**src/rtl/opc6_bus_responder.sv**
```systemverilog
// OPC6 CPU bus responder: stalls the CPU through clken around external memory
// req/ack transfers and serves a small I/O block with a down-counting timer and interrupt controller.
module opc6_bus_responder #(
    parameter logic [15:0] IO_BASE = 16'hFF00
) (
    input  logic        clk,
    input  logic        reset,
    input  logic        vpa,
    input  logic        vda,
    input  logic        vio,
    input  logic        rnw,
    input  logic [15:0] address,
    input  logic [15:0] dout,
    output logic [15:0] din,
    output logic        clken,
    output logic [1:0]  int_b,
    output logic        mem_req,
    output logic        mem_we,
    output logic        mem_ifetch,
    output logic [15:0] mem_addr,
    output logic [15:0] mem_wdata,
    input  logic [15:0] mem_rdata,
    input  logic        mem_ack,
    input  logic        ext_irq
);

    typedef enum logic [1:0] {IDLE, REQ, DONE} state_t;

    state_t      state, state_nxt;
    logic        io_go, mem_go, io_hit, io_wr, timer_ovr;
    logic [2:0]  idx;
    logic        t_en, t_auto, ext_q;
    logic [15:0] t_reload, t_count, scratch, rd_val;
    logic [1:0]  istat, imask, istat_set, istat_clr;

    always_comb begin
        state_nxt = state;
        clken     = 1'b0;
        io_go     = 1'b0;
        mem_go    = 1'b0;
        case (state)
            IDLE: begin
                clken = !(vpa | vda | vio);
                // vio wins over a simultaneous vda/vpa
                if (vio) begin
                    io_go     = 1'b1;
                    state_nxt = DONE;
                end else if (vpa | vda) begin
                    mem_go    = 1'b1;
                    state_nxt = REQ;
                end
            end
            REQ: begin
                if (mem_ack) state_nxt = DONE;
            end
            DONE: begin
                clken     = 1'b1;
                state_nxt = IDLE;
            end
            default: state_nxt = IDLE;
        endcase
    end

    assign mem_req   = (state == REQ);
    assign idx       = address[2:0];
    assign io_hit    = io_go && (address[15:3] == IO_BASE[15:3]);
    assign io_wr     = io_hit && !rnw;
    assign timer_ovr = io_wr && ((idx == 3'd0) || (idx == 3'd2));

    always_comb begin
        rd_val = 16'h0000;
        if (io_hit) begin
            case (idx)
                3'd0:    rd_val = {14'd0, t_auto, t_en};
                3'd1:    rd_val = t_reload;
                3'd2:    rd_val = t_count;
                3'd3:    rd_val = {14'd0, istat};
                3'd4:    rd_val = {14'd0, imask};
                3'd5:    rd_val = scratch;
                default: rd_val = 16'h0000;
            endcase
        end
    end

    always_comb begin
        istat_set    = 2'b00;
        istat_set[0] = t_en && (t_count == 16'd0) && !timer_ovr;
        istat_set[1] = ext_irq && !ext_q;
        istat_clr    = (io_wr && (idx == 3'd3)) ? dout[1:0] : 2'b00;
    end

    always_ff @(posedge clk) begin
        if (reset) begin
            state      <= IDLE;
            din        <= 16'h0000;
            mem_addr   <= 16'h0000;
            mem_wdata  <= 16'h0000;
            mem_we     <= 1'b0;
            mem_ifetch <= 1'b0;
        end else begin
            state <= state_nxt;
            if (mem_go) begin
                mem_addr   <= address;
                mem_wdata  <= dout;
                mem_we     <= !rnw;
                mem_ifetch <= vpa;
            end
            if (io_go && rnw)
                din <= rd_val;
            else if ((state == REQ) && mem_ack && !mem_we)
                din <= mem_rdata;
        end
    end

    always_ff @(posedge clk) begin
        if (reset) begin
            t_en     <= 1'b0;
            t_auto   <= 1'b0;
            t_reload <= 16'h0000;
            t_count  <= 16'h0000;
            scratch  <= 16'h0000;
            istat    <= 2'b00;
            imask    <= 2'b00;
            ext_q    <= 1'b0;
            int_b    <= 2'b11;
        end else begin
            ext_q <= ext_irq;
            // set beats write-1-clear on the same bit
            istat <= (istat & ~istat_clr) | istat_set;
            int_b <= ~(istat & imask);
            if (io_wr && (idx == 3'd0)) begin
                t_en   <= dout[0];
                t_auto <= dout[1];
            end else if (io_wr && (idx == 3'd2)) begin
                t_count <= dout;
            end else if (t_en) begin
                if (t_count == 16'd0) begin
                    if (t_auto) t_count <= t_reload;
                    else        t_en    <= 1'b0;
                end else begin
                    t_count <= t_count - 16'd1;
                end
            end
            if (io_wr && (idx == 3'd1)) t_reload <= dout;
            if (io_wr && (idx == 3'd4)) imask    <= dout[1:0];
            if (io_wr && (idx == 3'd5)) scratch  <= dout;
        end
    end

endmodule
```
**config.mk**
```make
export PLATFORM = ihp-sg13g2
export DESIGN_NAME = opc6_bus_responder
export DESIGN_NICKNAME = d
export VERILOG_FILES = /design/src/rtl/opc6_bus_responder.sv
export SDC_FILE = /design/constraint.sdc
export NUM_CORES = 1
export LEC_CHECK = 0
export ABC_AREA = 1
export BUFFER_PORTS_ARGS = -buffer_cell sg13g2_buf_2
export CORE_MARGIN = 22
export CORE_UTILIZATION = 55
export DETAILED_ROUTE_END_ITERATION = 10
export PLACE_DENSITY = 0.8
export RECOVER_POWER = 50
export SETUP_SLACK_MARGIN = 0.02
export SYNTH_ARGS = -nofsm -noshare
export SYNTH_HDL_FRONTEND = slang
export SYNTH_SLANG_ARGS = --single-unit
export TNS_END_PERCENT = 1
```
**constraint.sdc**
```tcl
create_clock -name clk -period 2.7 [get_ports clk]
set_input_delay 0.27 -clock clk [delete_from_list [all_inputs] [get_ports clk]]
set_output_delay 0.27 -clock clk [all_outputs]
set_load 0.02 [all_outputs]
```
==> impl_results.md <==
* Syn Area/Cell at between 10 and 15 um2
* Tcrit/Tclk final at 86.68%
* TritonCTS clock tree: built
* Required @ worst endpoint at 2.94 ns
* Total net switching power at just over 0.0006 W
* Placed cells at between 900 and 1,000
* Nets at slightly above 1,000
* Post-synthesis sequential area ratio at approximately half
* Startpoint types: register
* Post-Place Setup Slack at between 0.15 and 0.2 ns
* Hold/Removal Path Class: input pin to register
* Tmin final at between 2 and 2.5 ns
* R2R Setup Slk at around 0.36 ns
* Pwr/cell area at between 200 and 300 nW/um2
* Max-fanout violation count at 1
* P_int at about 0.0028 W
* Die Area at between 30,000 and 40,000 um2
* RePlAce Congestion at between 0.5 and 0.6
* Ant. Diodes at 0
* Core area at 18,620 um2
* Slowest CP cell: dfrbpq_1
* Layout Cells excl Fill at around 960
* Row count at 36
* Worst-path clk slew at 0.04 ns
* Max Slew Vio Count at 0
* Max incr delay on CP at around 0.24 ns
* Post-Syn Area at between 10,000 and 15,000 um2
* Tap cell count at 0
* Initial Util at 55.39%
* 1st-pass router iterations at 4
* Setup WS post-layout at between 0.3 and 0.4 ns
* Reg2reg start: t_count[0]$_SDFFE_PP0P_
* Global-route wire length before repair at 36,170 um
* Status: finished, violations left
* Clock latency on the worst-skew pair at between 0.3 and 0.4 ns
* DRC Markers at 0
* Library cells used by synthesis at 30
* Pin count of the biggest net entering global routing at 17
* Area leader, netlist: dfrbpq_1
* Peak supply drop at 3.880 mV
* Switching Share at 17.79%
* Worst hold start: ext_irq
* Clock Tree Buf Depth at 2
* Reg-to-Reg End: t_count[2]$_SDFFE_PP0P_
* Total gr overflow at 0
* RSZ-0062 raised after global routing: no
* CTS sink count at about 110
* Die Wd at ~180 um
* Register bit count reported by yosys at 109
* Total Routing Usage GR at under 10%
* Reg2reg path depth at 15
* Wire length per cell at 24.58 um
* Io pins at 110
* Synth Instances at approximately 700
* Initial drt markers at 350
* Combinational share of power at about 8%
* Commonest non-fill, non-tap cell in the layout: nand2_1
* Critical Path AT at between 2 and 3 ns
* Worst clock skew at 0.006755 ns
* Max FO, Critical Path at 8
* ANT nets after route at 0
* Die height at about 180 um
* Final setup fails at 0
* Synthesis-to-layout area growth at 21.27%
* Yosys top cell area share at approximately 52%
* Port bufs at 109
* Ys flop type: dfrbpq_1
* CP dominant cell by count: nand3_1
* Final Hold Viols at 0
* Fmax at 0.4273 GHz
* Pwr Total at 0.003418 W
* Worst-Margin Slew at ~0.56 ns
* CP cell instances: nor2_2 > nand3_1 > nor3_2 > nand3_1 > buf_4 > nor3_2 > nand3_1 > nor3_2 > nand3_1 > nand2_2 > nand2_2 > inv_4 > buf_1 > nand2_1 > nor2b_1
* Share of layout cells above drive strength 1 at 10.58%
* Setup_tns at 0 ns
* Clock power share at approximately 25%
* Final HPWL DP at ~20,000 um
* Synth area leaders: dfrbpq_1 52%, a21oi_1 9.2%, nand2_1 8.4%
* CTS Root Cell: buf_4
* P_leak at 431.6 nW
* Htree depth at 4
* CTS buffer count at 17
* CP Capture Type: register
* Worst rel slew slack at between 70% and 80%
* Hold path depth at 2
* Routed vias at roughly 5,600
* Total of max-cap violations at 0
* Initial antenna violation count at 0
* Worst Path Class, Setup: register to register
* Sequential power share at 67.1%
* Failing checks: max-fanout violations
* Number of global-route vias before repair at roughly 5,400
* Most frequent cells in the layout: 119 x nand2_1, 116 x buf_1, 109 x dfrbpq_1, 109 x tiehi, 104 x a21oi_1
* Vias per cell at 5.874
* YS warnings at 1
* Routed WL at about 23,000 um
* Min-Delay Endpoint: ext_q$_SDFF_PP0_
==> critical path: cells and delay by family, from the launching register on <==
| family | cells | cell delay [ns] |
|---|---|---|
| buffers and inverters | 3 | 0.39 |
| flip-flops | 1 | 0.24 |
| AND/OR/NAND/NOR | 12 | 1.60 |
==> power by group through the flow <==
stage,clock network [W],registers [W],logic (W)
6_report,0.000843,0.00230,0.000280
4_1_cts,0.000856,0.00230,0.000294
3_5_place_dp,0,0.00232,0.000293
2_1_floorplan,0,0.00236,0.000120
3_3_place_gp,0,0.00232,0.000285
5_1_grt,0.000904,0.00230,0.000311
==> cell type report <==
type	count	area [um2]
tie cells	109	791.1
clock buffers	17	391.9
clock inverters	3	16.33
inverters	80	440.9
multi-input cells	463	4146
fillers	993	6111
repair buffers	174	1379
flip-flops and latches	109	5340
==> stage by stage <==
step / instance area [um2] / util (%) / hold WS, ns
5_1_grt: 12500 / 67.17 / 0.05823
3_5_place_dp: 12140 / 65.20 / 0.2822
6_report: 12500 / 67.17 / 0.08411
2_1_floorplan: 11100 / - / 0.2654
3_3_place_gp: 12140 / 65.20 / 0.2744
4_1_cts: 12550 / 67.40 / 0.07411
==> worst max-delay path by stage <==
stage / start / end / slack [ns] / cells after the start
2_1_floorplan: t_count[0]$_SDFFE_PP0P_ / t_count[4]$_SDFFE_PP0P_ / 0.84 / 16
3_3_place_gp: t_count[0]$_SDFFE_PP0P_ / t_count[13]$_SDFFE_PP0P_ / 0.40 / 14
3_5_place_dp: t_count[0]$_SDFFE_PP0P_ / t_count[2]$_SDFFE_PP0P_ / 0.16 / 14
4_1_cts: t_count[0]$_SDFFE_PP0P_ / t_count[2]$_SDFFE_PP0P_ / 0.15 / 14
5_1_grt: t_count[0]$_SDFFE_PP0P_ / t_count[2]$_SDFFE_PP0P_ / 0.08 / 15
6_report: t_count[0]$_SDFFE_PP0P_ / t_count[2]$_SDFFE_PP0P_ / 0.36 / 15
==> registers in the layout, summed over array words and instances, names as in the netlist <==
| register | count |
|---|---|
| din | 16 |
| mem_addr | 16 |
| mem_wdata | 16 |
| scratch | 16 |
| t_count | 16 |
| t_reload | 16 |
| imask | 2 |
| int_b | 2 |
| istat | 2 |
| state | 2 |
| ext_q | 1 |
| mem_ifetch | 1 |
| mem_we | 1 |
| t_auto | 1 |
| t_en | 1 |
==> cell usage after synthesis, types with 4 or more instances <==
cell      number
a221oi_1      16
nor2_2        19
buf_1         41
a21oi_1      104
nand3_1       37
a22oi_1        7
o21ai_1       90
nor3_1         8
nor2_1        27
dfrbpq_1     109
nand3b_1       4
nor2b_1        9
nor4_1         4
nand2b_1       5
inv_1         79
nand2_1      119
==> logic make-up (layout without fill, tap and decap cells) <==
group / count (synthesis) / in the layout / share of synthesized area (%)
DFF: 109 / 109 / 51.79
AOI/OAI and AO/OA: 217 / 217 / 20.06
xor gates and xnor gates: 3 / 3 / 0.4223
other: 1 / 109 / 0.07039
and+or+nand+nor: 243 / 243 / 19.73
buffers and inverters: 126 / 274 / 7.936
==> routing by layer <==
metal	vias to the layer above	GRT usage (%)	wire, um
Metal5	-	0	15
Metal2	2583	26.02	12850
Metal4	2	0.3564	1059
Metal3	200	13.49	9549
Metal1	2825	-	-
==> timing repair <==
item	in CTS	in global routing
setup endpoints to repair	0	14
resized for setup	0	0
endpoints found under the hold margin	0	0
setup buffers	0	7
hold buffers	0	0
Note: power is estimated with default switching activity, not from simulation.
